[config.mk]
export PLATFORM = ihp-sg13g2
export DESIGN_NAME = non_restoring_divider
export DESIGN_NICKNAME = d
export VERILOG_FILES = /design/src/rtl/non_restoring_divider.sv
export SDC_FILE = /design/constraint.sdc
export NUM_CORES = 1
export LEC_CHECK = 0
export ABC_AREA = 1
export BUFFER_PORTS_ARGS = -buffer_cell sg13g2_buf_4
export CAP_MARGIN = 10
export CORE_UTILIZATION = 30
export CTS_CLUSTER_SIZE = 7
export DETAILED_ROUTE_END_ITERATION = 8
export GPL_TIMING_DRIVEN = 0
export MAX_ROUTING_LAYER = Metal4
export SLEW_MARGIN = 40
export SYNTH_ARGS = -nofsm -noshare
export SYNTH_HDL_FRONTEND = slang
export SYNTH_SLANG_ARGS = --single-unit
[constraint.sdc]
create_clock -name clk -period 2.6 [get_ports clk]
set_clock_uncertainty 0.05 [all_clocks]
set_input_delay 0.26 -clock clk [delete_from_list [all_inputs] [get_ports clk]]
set_output_delay 0.26 -clock clk [all_outputs]
set_load 0.01 [all_outputs]
[src/rtl/non_restoring_divider.sv]
// Multi-cycle non-restoring integer divider with start/busy/done handshake,
// optional two's-complement operands, divide-by-zero status and remainder correction.
module non_restoring_divider #(
   parameter int WIDTH = 16
) (
   input  logic             clk,
   input  logic             rst,
   input  logic             start,
   input  logic             signed_mode,
   input  logic [WIDTH-1:0] dividend,
   input  logic [WIDTH-1:0] divisor,
   output logic             busy,
   output logic             done,
   output logic [WIDTH-1:0] quotient,
   output logic [WIDTH-1:0] remainder,
   output logic             div_by_zero
);

   localparam int CNT_W = $clog2(WIDTH) + 1;

   typedef enum logic [1:0] {IDLE, RUN, FIX} state_t;

   state_t           state;
   logic [CNT_W-1:0] cnt;
   logic [WIDTH:0]   acc;       // signed partial remainder A
   logic [WIDTH-1:0] q_reg;
   logic [WIDTH-1:0] d_reg;
   logic [WIDTH-1:0] dvd_raw;   // untouched dividend, reported as remainder on divide-by-zero
   logic             neg_q;
   logic             neg_r;
   logic             zero_div;

   logic             dvd_neg;
   logic             dvs_neg;
   logic [WIDTH-1:0] dvd_mag;
   logic [WIDTH-1:0] dvs_mag;
   logic [WIDTH:0]   d_ext;
   logic [WIDTH:0]   acc_sh;
   logic [WIDTH:0]   acc_next;
   logic [WIDTH:0]   acc_fix;
   logic [WIDTH-1:0] q_fix;
   logic [WIDTH-1:0] r_fix;

   always_comb begin
      // NOTE: every combinational output gets a value on every path so no latch is inferred.
      dvd_neg  = signed_mode & dividend[WIDTH-1];
      dvs_neg  = signed_mode & divisor[WIDTH-1];
      // Magnitudes are unsigned WIDTH-bit, so the most negative value maps to 2^(WIDTH-1).
      dvd_mag  = dvd_neg ? -dividend : dividend;
      dvs_mag  = dvs_neg ? -divisor  : divisor;
      d_ext    = {1'b0, d_reg};
      acc_sh   = {acc[WIDTH-1:0], q_reg[WIDTH-1]};
      acc_next = acc[WIDTH] ? acc_sh + d_ext : acc_sh - d_ext;
      acc_fix  = acc[WIDTH] ? acc + d_ext : acc;
      q_fix    = neg_q ? -q_reg : q_reg;
      r_fix    = neg_r ? -acc_fix[WIDTH-1:0] : acc_fix[WIDTH-1:0];
   end

   // NOTE: all state below uses non-blocking assignments so every register samples pre-edge values.
   always_ff @(posedge clk or negedge rst) begin
      if (!rst) begin
         state       <= IDLE;
         cnt         <= '0;
         acc         <= '0;
         q_reg       <= '0;
         d_reg       <= '0;
         dvd_raw     <= '0;
         neg_q       <= 1'b0;
         neg_r       <= 1'b0;
         zero_div    <= 1'b0;
         busy        <= 1'b0;
         done        <= 1'b0;
         quotient    <= '0;
         remainder   <= '0;
         div_by_zero <= 1'b0;
      end else begin
         done <= 1'b0;
         unique case (state)
            IDLE: begin
               if (start) begin
                  q_reg    <= dvd_mag;
                  d_reg    <= dvs_mag;
                  dvd_raw  <= dividend;
                  neg_q    <= dvd_neg ^ dvs_neg;
                  neg_r    <= dvd_neg;
                  zero_div <= (divisor == '0);
                  acc      <= '0;
                  cnt      <= '0;
                  busy     <= 1'b1;
                  state    <= (divisor == '0) ? FIX : RUN;
               end
            end
            RUN: begin
               acc   <= acc_next;
               q_reg <= {q_reg[WIDTH-2:0], ~acc_next[WIDTH]};
               cnt   <= cnt + 1'b1;
               if (cnt == CNT_W'(WIDTH - 1)) state <= FIX;
            end
            FIX: begin
               acc <= acc_fix;
               if (zero_div) begin
                  quotient  <= '1;
                  remainder <= dvd_raw;
               end else begin
                  quotient  <= q_fix;
                  remainder <= r_fix;
               end
               div_by_zero <= zero_div;
               done        <= 1'b1;
               busy        <= 1'b0;
               state       <= IDLE;
            end
            default: state <= IDLE;
         endcase
      end
   end

endmodule

# [Word level (Yosys, flattened, before mapping)]
# Index checks and enable logic that the tools add are counted.
[op_classes] add_sub_neg=8 eq_ne=5 muxes=21 bitwise_logic=4 reduce_logical=10
[op_table] operator="16-bit 2-to-1 mux" n=7
[op_table] operator="16-bit negator" n=4
[op_table] operator="17-bit 2-to-1 mux" n=3
[op_table] operator="17-bit one-hot mux with 3 select lines" n=1
[op_table] operator="17-bit by 16-bit adder with 17-bit output" n=2
[op_table] operator="16-bit one-hot mux with 2 select lines" n=1
[op_table] operator="17-bit by 16-bit subtractor with 17-bit output" n=1
[op_table] operator="16-bit logical NOT" n=1
[op_table] operator="5-bit one-hot mux with 2 select lines" n=1
[op_table] operator="2-bit AND reduction" n=5
[op_table] operator="2-bit 2-to-1 mux" n=3
[op_table] operator="5-bit by 1-bit adder with 5-bit output (second input constant)" n=1
[op_table] operator="5-bit by 4-bit equality test with 1-bit output (second input constant)" n=1
[op_table] operator="5-bit 2-to-1 mux" n=1
[op_table] operator="2-bit inequality test (second input constant)" n=2
[op_table] operator="2-bit one-hot mux with 2 select lines" n=1
[op_table] operator="2-bit nonzero test" n=2
[op_table] operator="3-bit nonzero test" n=1
[op_table] operator="1-bit bitwise AND" n=2
[op_table] operator="2-bit by 1-bit equality test with 1-bit output (second input constant)" n=1
[op_table] operator="2-bit equality test (second input constant)" n=1
[op_table] operator="2-bit logical NOT" n=1
[op_table] operator="1-bit 2-to-1 mux" n=2
[op_table] operator="1-bit one-hot mux with 2 select lines" n=1
[op_table] operator="2 further kinds" n=2
[totals] reg_bits=110 word_cells=62

# [Longest topological paths before layout]
# Gate-level depths: netlist of the first run.
[logic_depth] ltp_word=5 mapped_depth=28 ltp_nobuf=27

# [Worst setup path after synthesis of the first run]
# No wires, ideal clock.
[synth_path] kind="register to register" from="register d_reg[0]" to="register q_reg[0]" setup_time_ps=118 t_arrival_ps=1953 t_required_ps=2432 setup_slack_ps=479 stages_incl_launch_ff=25 n_path_buf=1 period_less_slack_ps=2121 cell_sequence="dfrbpq_1 -> buf_16 -> nor2_2 -> nand3b_1 -> nand3b_1 -> nor2_2 -> inv_2 -> o21ai_1 -> xnor2_1 -> nand2b_1 -> inv_2 -> nor2b_2 -> nand3_1 -> nand2_2 -> nand3_1 -> nand2_2 -> nand3_1 -> nand2_2 -> nand3_1 -> nand2_2 -> nand2_2 -> nand2_2 -> nand3_1 -> nand2_2 -> nand2_2"
[synth_between] elab_chain_cells=4
[synth_lines] element="start: declaration" line="27" text="logic [WIDTH-1:0] d_reg;"
[synth_lines] element="start signal: assignment" line="82" text="d_reg <= dvs_mag;"
[synth_lines] element="17-bit by 16-bit subtractor with 17-bit output or 17-bit by 16-bit adder with 17-bit output (tied branches)" line="53" text="acc_next = acc[WIDTH] ? acc_sh + d_ext : acc_sh - d_ext;"
[synth_lines] element="17-bit 2-to-1 mux *" line="53"
[synth_lines] element="1-bit NOT *" line="95" text="q_reg <= {q_reg[WIDTH-2:0], ~acc_next[WIDTH]};"
[synth_lines] element="16-bit one-hot mux with 2 select lines *" line="78" text="unique case (state)"
[synth_lines] element="end signal: assignment" line="81" text="q_reg <= dvd_mag;"
[synth_lines] element="end signal: assignment" line="95"
[synth_lines] element="end: declaration" line="26" text="logic [WIDTH-1:0] q_reg;"
# Mark *: on every way between the ends. The rest lies on a longest branch, timed or not.
# A chain may end at the register's enable or synchronous reset.

# [Worst setup path in the final report of the first run]
# Ends and elaborated chain as after synthesis.

==> results of run 1 <==
==> repair_timing <==
action | in CTS | in global routing
setup endpoints to repair | 1 | 4
setup buffers | 1 | 14
pin swaps | 0 | 16
gates resized for setup | 0 | 12
==> routing by layer <==
layer	global-route usage	up-vias	wire length, um
Metal4	0	0	940
Metal3	0.121	131	15100
Metal5	-	-	0
Metal2	0.164	3217	15800
Metal1	-	3701	-
==> placed cells by master, fill, tap and decap left out <==
| cell | netlist | routed |
|---|---|---|
| a21o_1 | 5 | 5 |
| a21oi_1 | 88 | 88 |
| a21oi_2 | 2 | 2 |
| a221oi_1 | 2 | 2 |
| a22oi_1 | 43 | 43 |
| buf_1 | 35 | 107 |
| buf_16 | 1 | 16 |
| buf_2 | 4 | 4 |
| buf_4 | 3 | 73 |
| buf_8 | 2 | 2 |
| dfrbpq_1 | 110 | 108 |
| dfrbpq_2 | 0 | 2 |
| inv_1 | 141 | 141 |
| inv_2 | 7 | 9 |
| inv_4 | 1 | 1 |
| mux2_1 | 4 | 4 |
| nand2_1 | 184 | 182 |
| nand2_2 | 19 | 21 |
| nand2b_1 | 32 | 32 |
| nand2b_2 | 1 | 1 |
| nand3_1 | 65 | 65 |
| nand3b_1 | 16 | 16 |
| nor2_1 | 105 | 100 |
| nor2_2 | 8 | 13 |
| nor2b_1 | 4 | 3 |
| nor2b_2 | 5 | 6 |
| nor3_1 | 5 | 5 |
| nor4_1 | 1 | 1 |
| o21ai_1 | 62 | 62 |
| or2_1 | 1 | 1 |
| xnor2_1 | 58 | 58 |
| xor2_1 | 19 | 19 |
==> logic make-up (layout without fill, tap and decap cells) <==
kind of cell           Yosys count  count (layout)  synth area share
buffers and inverters          194             353            0.0934
AO/OA/AOI/OAI                  202             202             0.145
AND/OR/NAND/NOR                446             446             0.272
XOR/XNOR                        77              77            0.0832
flip-flops                     110             110             0.401
multiplexers                     4               4           0.00540
==> how the worst min path moves through the flow <==
stage | end | slack (ns)
6_report | neg_q | 0.09
5_1_grt | neg_q | 0.07
4_1_cts | neg_q | 0.08
3_5_place_dp | cnt[2] | 0.23
3_3_place_gp | cnt[4] | 0.23
2_1_floorplan | cnt[4] | 0.21
==> worst max-delay path, cell delays in order, from the launching register on <==
cell and delay (ns):
dfrbpq_2 0.20, nor2_2 0.08, nand3b_1 0.16, nand3b_1 0.19, nor2_2 0.13, nand3b_1 0.16
nor2_2 0.11, nor2_2 0.05, xor2_1 0.11, inv_2 0.05, nor2_2 0.04, nand2b_1 0.10
inv_2 0.03, nand3_1 0.11, nand2_2 0.06, nand3_1 0.12, nand2_2 0.06, nand3_1 0.13
nand2_2 0.06, nand2_2 0.05, nand2_2 0.03, nand3_1 0.12, buf_1 0.11, nand2_2 0.03
nand2_2 0.04
==> power by group through the flow <==
stage / sequential, W / clock [W] / combinational (W)
final: 0.00376 / 0.00142 / 0.00504
after detailed placement: 0.00378 / 0 / 0.00494
after global placement: 0.00377 / 0 / 0.00472
after global routing: 0.00383 / 0.00150 / 0.00563
after floorplan: 0.00372 / 0 / 0.00349
after CTS: 0.00376 / 0.00145 / 0.00498
==> layout make-up <==
cell class / instances / area, um2
Fill cell: 2906 / 28200
Multi-Input combinational cell: 729 / 6820
Sequential cell: 110 / 5390
Timing Repair Buffer: 142 / 1540
Inverter: 149 / 833
Clock buffer: 17 / 749
Buffer: 43 / 357
Clock inverter: 2 / 10.9
==> through the flow <==
stage	cells	utilization	setup slack [ns]	power, W	hold WS [ns]
floorplan	1033	-	0.479	0.00721	0.214
global placement	1103	0.329	0.0568	0.00849	0.226
detailed placement	1160	0.339	0.0294	0.00871	0.229
CTS	1180	0.356	0.0272	0.0102	0.0779
global route	1192	0.358	-0.147	0.0110	0.0747
finish	1192	0.358	0.0896	0.0102	0.0916
==> reports/metrics.yaml, run 1 <==
reg2reg_depth: 24
final_hold_viol_count: 0
core_region_area_mm2: 0.0439
layout.nets: 1228
synth_top_flop_cell: "dfrbpq_1"
synth_warnings: 1
rrSetupSlack_ns: 0.09
final_cell_area_mm2: 0.0157
via_count: 7049
min_path_cells: 2
cts-buffers-inserted: 17
crit_path_start_kind: "flip-flop"
ios: 71
clk_latency_ns: 0.30
max_cap_viol_count: 0
tightest_slew_ns: 0.421
gr-total-overflow: 0
syn_nets: 1069
ys_ff_latch: 110
rsz0062_at_grt: "true"
p_switching_w: 0.00385
grt_pass1_wl_mm: 49.3
finalCritPeriodShare: 0.966
antenna-diode-count: 0
netlist_area_mm2: 0.0134
antenna_found_initial: 0
crit_arrival_ns: 2.65
yosys.area.top_type_share: 0.401
cts-htree-levels: 4
die_h_um: 247
power_frac_clock: 0.139
required_ns: 2.74
cts_root_buffer: "buf_8"
ys_seq_area_frac: 0.401
clockBufferDepth: 2
min_period_ns: 2.51
dp_hpwl_mm: 25.8
hp-start: "divisor[15]"
synth_top_cell_by_area: "dfrbpq_1"
critPathKind: "reg2reg"
r2r-end: "q_reg[0]"
syn_inst: 1033
drive_gt1_frac: 0.126
yosys-top-cells-area: "dfrbpq_1 (40%), nand2_1 (9.9%), xnor2_1 (6.3%)"
clk_pin_slew_worst_paths_ns: 0.03
clock.fmax_mhz: 398
path_max_fanout: 5
drt_iter0_drc: 386
drv_fanout: 1
finalSetupTns_ns: 0
slew_headroom: 0.832
ant_nets: 0
status: "finished with violations"
area_growth_pct: 16.9
grt_pass1_vias: 7287
finalSetupViolations: 0
avgSynthCellArea_um2: 13.0
hold_buffers: 0
cts_tree: "done"
yosysMostFrequentCell: "nand2_1"
power.density_mw_per_mm2: 651
first_pass_iters: 5
drc: 0
max-vdd-ir-drop_uv: 15200
die_area_mm2: 0.0608
reg2reg_from: "d_reg[0]"
p_comb_frac: 0.493
leakage_nw: 1830
p_int_w: 0.00638
rows: 55
die_w_um: 247
wire_per_inst_um: 26.7
initial_utilization: 0.306
p_seq_frac: 0.368
min_path_type: "in2reg"
dpl-instance-area_mm2: 0.0149
grt_max_degree: 17
slew_viol_final: 0
synth_cell_type_count: 31
numPortBuffers: 70
largest_reg_flops: 17
place_congestion: 0.574
grt_use_total: 0.0972
drt_wl_total_mm: 31.8
synth_common_cells: "nand2_1 (184), inv_1 (141), dfrbpq_1 (110), nor2_1 (105), a21oi_1 (88)"
crit_path_end: "q_reg[0]"
via_per_inst: 5.91
n_tap_cell: 0
violations: "max-fanout violations"
clkSinkCount: 110
switching_share: 0.376
top_register: "acc"
endpoint_kind: "flip-flop"
crit_path_start: "d_reg[0]"
No activity file was read; power rests on OpenSTA's default activity.
==> inputs of run 2 (changes only) <==
--- a/config.mk
+++ b/config.mk
@@ -13,6 +13,7 @@
 export DETAILED_ROUTE_END_ITERATION = 8
 export GPL_TIMING_DRIVEN = 0
 export MAX_ROUTING_LAYER = Metal4
+export RECOVER_POWER = 50
 export SLEW_MARGIN = 40
 export SYNTH_ARGS = -nofsm -noshare
 export SYNTH_HDL_FRONTEND = slang
==> reports/metrics.yaml, run 2 (synthesized netlist as in run 1, its figures left out) <==
grt_max_degree: 17  # unchanged
cpMostUsedCell: "nand2_2"
clk_latency_ns: 0.30  # about the same
path_max_fanout: 5  # unchanged
grt_pass1_vias: 7287  # unchanged
hold_buffers: 0  # unchanged
n_tap_cell: 0  # unchanged
drv_fanout: 1  # unchanged
cts-htree-levels: 4  # unchanged
max_cap_viol_count: 0  # unchanged
die_area_mm2: 0.0608  # unchanged
antenna-diode-count: 0  # unchanged
finalCritPeriodShare: 0.959  # -0.00664
dpl-instance-area_mm2: 0.0149  # unchanged
cts_tree: "done"
antenna_found_initial: 0  # unchanged
die_h_um: 247  # unchanged
ant_nets: 0  # unchanged
critPathKind: "reg2reg"
metal2_length_mm: 15.9  # +0.28%
die_w_um: 247  # unchanged
clk_pin_slew_worst_paths_ns: 0.03  # about the same
leakage_nw: 1840  # about the same
rrSetupSlack_ns: 0.11  # +0.02 ns
place_congestion: 0.574  # unchanged
drt_wl_total_mm: 31.8  # -0.15%
cts-buffers-inserted: 17  # unchanged
via_count: 7068  # +0.27%
drc: 0  # unchanged
core_region_area_mm2: 0.0439  # unchanged
finalSetupViolations: 0  # unchanged
reg2reg_depth: 28  # +17%
place_ws_ns: 0.0294  # unchanged
crit_path_end: "q_reg[0]"
status: "finished with violations"
ff_latch_area_mm2: 0.00539  # unchanged
layout_setup_ws_ns: 0.107  # +0.0173 ns
initial_utilization: 0.306  # unchanged
final_cell_mix: "nand2_1 (182), inv_1 (141), buf_1 (124), dfrbpq_1 (108), nor2_1 (100)"
grt_pass1_wl_mm: 49.3  # unchanged
rows: 55  # unchanged
slew_viol_final: 0  # unchanged
n_fill_cell: 2916  # +0.34%
slew_headroom: 0.835  # +0.00311
final_cell_area_mm2: 0.0156  # -0.79%
max-vdd-ir-drop_uv: 15000  # -0.94%
rsz0062_at_grt: "true"
via_per_inst: 5.93  # +0.27%
clockBufferDepth: 2  # unchanged
dp_hpwl_mm: 25.8  # unchanged
clock.fmax_mhz: 401  # +0.69%
final_hold_viol_count: 0  # unchanged
tightest_slew_ns: 0.413  # -0.00779 ns
top_register: "acc"
cpPeakStageDelay_ns: 0.20  # about the same
r2r-end: "q_reg[0]"
layout.nets: 1228  # unchanged
critPathSlowestCell: "dfrbpq_2"
clkSinkCount: 110  # unchanged
drive_gt1_frac: 0.0956  # -0.0302
cts_root_buffer: "buf_8"
mostFrequentLayoutCell: "nand2_1"
required_ns: 2.74  # about the same
first_pass_iters: 4  # -1
multi_input_area_mm2: 0.00682  # unchanged
power.density_mw_per_mm2: 650  # -0.24%
area_growth_pct: 15.9
wl_metal3_mm: 15.0  # -0.18%
grt_use_total: 0.0972  # unchanged
gr-total-overflow: 0  # unchanged
reg2reg_from: "d_reg[0]"
wire_per_inst_um: 26.7  # -0.15%
largest_reg_flops: 17  # unchanged
crit_path_start: "d_reg[0]"
min_path_type: "in2reg"
crit_path_start_kind: "flip-flop"
violations: "max-fanout violations"
crit_arrival_ns: 2.63  # -0.02 ns
ios: 71  # unchanged
numPortBuffers: 70  # unchanged
min_period_ns: 2.49  # -0.0173 ns
drt_iter0_drc: 384  # -0.52%
endpoint_kind: "flip-flop"
routed-wl-metal4_um: 875  # -6.9%
-- run 2: critical path, delay by kind of cell (launching register included) --
kind                   cells  cell delay (ns)
flip-flops                 1             0.20
buffers and inverters      2             0.20
AND/OR/NAND/NOR           26             1.91
-- run 2: what timing repair did --
action,in CTS,in global routing
setup buffers,1,14
pin swaps,0,16
setup endpoints to repair,1,4
gates resized for setup,0,12
-- run 2: area by class of cell --
cell class,count,area share
clock buffer,17,0.0481
multi-input combinational,729,0.438
timing repair buffer,142,0.0908
inverter,149,0.0534
clock inverter,2,0.000699
sequential,110,0.346
buffer,43,0.0229
-- run 2: routing by layer --
layer | up-vias | GRT usage | share of wire
Metal1 | 3699 | - | -
Metal2 | 3236 | 0.164 | 0.50
Metal3 | 133 | 0.121 | 0.47
Metal4 | 0 | 0 | 0.028
Metal5 | - | - | 0
-- run 2: how the worst min path moves through the flow --
stage	start	endpoint	slack [ns]	depth (start not counted)
2_1_floorplan	cnt[4]	cnt[4]	0.21	1
3_3_place_gp	cnt[4]	cnt[4]	0.23	1
3_5_place_dp	cnt[2]	cnt[2]	0.23	2
4_1_cts	divisor[15]	neg_q	0.08	2
5_1_grt	divisor[15]	neg_q	0.07	2
6_report	divisor[15]	neg_q	0.09	2
-- run 2: stage by stage --
step	hold WS [ns]	std cells	setup TNS, ns	total power, W	util
after global placement	0.226	1103	0	0.00849	0.329
after floorplan	0.214	1033	0	0.00721	-
after detailed placement	0.229	1160	0	0.00871	0.339
final	0.0921	1192	0	0.0101	0.355
after global routing	0.0747	1192	-0.332	0.0109	0.355
after CTS	0.0779	1180	0	0.0102	0.356
-- run 2: report_power, final --
group          switching, W  internal [W]
sequential         0.000317       0.00343
clock              0.000496      0.000924
combinational       0.00302       0.00194
total               0.00383       0.00629
==> inputs of run 3 (changes only) <==
--- a/config.mk
+++ b/config.mk
@@ -8,11 +8,12 @@
 export ABC_AREA = 1
 export BUFFER_PORTS_ARGS = -buffer_cell sg13g2_buf_4
 export CAP_MARGIN = 10
-export CORE_UTILIZATION = 30
+export CORE_UTILIZATION = 61
 export CTS_CLUSTER_SIZE = 7
 export DETAILED_ROUTE_END_ITERATION = 8
 export GPL_TIMING_DRIVEN = 0
 export MAX_ROUTING_LAYER = Metal4
+export PLACE_DENSITY = 0.83
 export RECOVER_POWER = 50
 export SLEW_MARGIN = 40
 export SYNTH_ARGS = -nofsm -noshare
==> reports/metrics.yaml, run 3 (synthesized netlist as in run 1, its figures left out) <==
clkSinkCount: 110  # unchanged
dp_hpwl_mm: 24.1  # -6.3%
wire_per_inst_um: 25.4  # -4.8%
first_pass_iters: 4  # unchanged
grt_util_metal2: 0.299  # +0.135
via_count: 7251  # +2.6%
cts-buffers-inserted: 17  # unchanged
reg2reg_from: "d_reg[0]"
drt_iter0_drc: 477  # +24%
grt_use_metal3: 0.196  # +0.0752
drc: 0  # unchanged
die_w_um: 183  # -26%
n_fill_cell: 1038  # -64%
rsz0062_at_grt: "true"
ios: 71  # unchanged
status: "finished with violations"
violations: "max-fanout violations"
grt_pass1_vias: 7153  # -1.8%
path_cells: "nor2_2 > nand3b_1 > buf_1 > nand2_1 > xnor2_1 > nand2_1 > nor2b_2 > nand3_1 > nand2_1 > nand3_1 > nand2_2 > nand3_1 > nand2_2 > nand3_1 > nand2_2 > nand3_1 > nand2_2 > nand3_1 > nand2_2 > nand2_2 > nand2_2 > nand3_1 > o21ai_1"
cts-htree-levels: 4  # unchanged
slew_viol_final: 0  # unchanged
max-vdd-ir-drop_uv: 15000  # -0.53%
final_cell_area_mm2: 0.0157  # +1.0%
n_tap_cell: 0  # unchanged
numPortBuffers: 70  # unchanged
ant_nets: 0  # unchanged
critPathSlowestCell: "dfrbpq_2"
min_path_type: "in2reg"
leakage_nw: 434  # -76%
dpl-instance-area_mm2: 0.0148  # -0.15%
antenna-diode-count: 0  # unchanged
metal4_usage: 0.00160  # +0.00160
finalCritPeriodShare: 0.990  # +0.0311
die_area_mm2: 0.0336  # -45%
cts_root_buffer: "buf_8"
endpoint_kind: "flip-flop"
place_congestion: 0.585  # +1.9%
max_cap_viol_count: 0  # unchanged
layout.nets: 1239  # +0.90%
drive_gt1_frac: 0.102  # +0.00661
crit_path_start: "d_reg[0]"
cpPeakStageDelay_ns: 0.20  # about the same
gr-total-overflow: 0  # unchanged
finalSetupViolations: 0  # unchanged
via_per_inst: 6.03  # +1.7%
largest_reg_flops: 17  # unchanged
antenna_found_initial: 0  # unchanged
rows: 38  # -31%
initial_utilization: 0.633  # +0.327
min_period_ns: 2.57  # +0.0808 ns
layout_setup_ws_ns: 0.0260  # -0.0808 ns
top_register: "acc"
grt_max_degree: 17  # unchanged
crit_path_start_kind: "flip-flop"
clk_latency_ns: 0.30  # about the same
area_growth_pct: 17.1
clock.fmax_mhz: 389  # -3.1%
drv_fanout: 1  # unchanged
power.density_mw_per_mm2: 655  # +0.85%
crit_arrival_ns: 2.67  # +0.04 ns
final_cell_mix: "nand2_1 (171), inv_1 (141), buf_1 (128), dfrbpq_1 (107), nor2_1 (103)"
hp-start: "divisor[15]"
critPathKind: "reg2reg"
grt_pass1_wl_mm: 46.9  # -4.9%
final_hold_viol_count: 0  # unchanged
top_usage_layer: "Metal2"
die_h_um: 183  # -26%
drt_wl_total_mm: 30.5  # -3.9%
cts_tree: "done"
slew_headroom: 0.821  # -0.0138
core_region_area_mm2: 0.0212  # -52%
grt_use_total: 0.168  # +0.0710
place_ws_ns: 0.0337  # +0.00424 ns
tightest_slew_ns: 0.448  # +0.0347 ns
required_ns: 2.70  # -0.04 ns
path_max_fanout: 5  # unchanged
clockBufferDepth: 2  # unchanged
clk_pin_slew_worst_paths_ns: 0.03  # about the same
mostFrequentLayoutCell: "nand2_1"
run 3: final cells by class:
| type | instances | area, um2 | area share |
|---|---|---|---|
| multi-input cells | 729 | 6860 | 0.436 |
| flip-flops and latches | 110 | 5390 | 0.343 |
| repair buffers | 154 | 1560 | 0.0991 |
| inverters | 149 | 833 | 0.0529 |
| clock buffers | 17 | 749 | 0.0476 |
| plain buffers | 42 | 334 | 0.0212 |
| clock inverters | 2 | 10.9 | 0.000692 |
run 3: final timing paths:
path	cells past startpoint	slack (ns)	end
max	23	0.03	acc[16]
max in group asynchronous	5	1.43	acc[1]
min reg2reg	1	0.24	cnt[4]
max reg2reg	23	0.03	acc[16]
min	2	0.1	neg_q
min in group asynchronous	3	0.52	quotient[4]
run 3: layer usage:
| metal | share of wire | vias up | wire (um) |
|---|---|---|---|
| Metal1 | - | 3726 | - |
| Metal3 | 0.45 | 259 | 13600 |
| Metal4 | 0.050 | 0 | 1520 |
| Metal5 | 0 | - | 0 |
| Metal2 | 0.50 | 3266 | 15400 |
run 3: critical path, delay by kind of cell, from the launching register on:
| kind | cells | cell delay, ns |
|---|---|---|
| AND/OR/NAND/NOR | 20 | 1.88 |
| XOR/XNOR | 1 | 0.08 |
| AO/OA/AOI/OAI | 1 | 0.11 |
| buffers and inverters | 1 | 0.10 |
| flip-flops | 1 | 0.20 |
run 3: stage by stage:
step	hold slack, ns	setup TNS (ns)	std cells	total power [W]	utilization
2_1_floorplan	0.214	0	1033	0.00721	-
3_3_place_gp	0.226	0	1103	0.00836	0.681
3_5_place_dp	0.232	0	1157	0.00865	0.699
4_1_cts	0.0762	0	1176	0.0101	0.735
5_1_grt	0.0919	-0.601	1203	0.0110	0.741
6_report	0.0957	0	1203	0.0103	0.741
run 3: power by group:
part | total [W] | internal (W) | switching (W)
clock | 0.00141 | 0.000924 | 0.000486
combinational | 0.00514 | 0.00203 | 0.00310
sequential | 0.00377 | 0.00343 | 0.000334
total | 0.0103 | 0.00639 | 0.00392
run 3: repair_timing:
item,CTS,global route
setup buffers,0,31
hold buffers,0,0
hold endpoints to repair,0,0
gates resized for setup,0,22
setup endpoints to repair,0,7
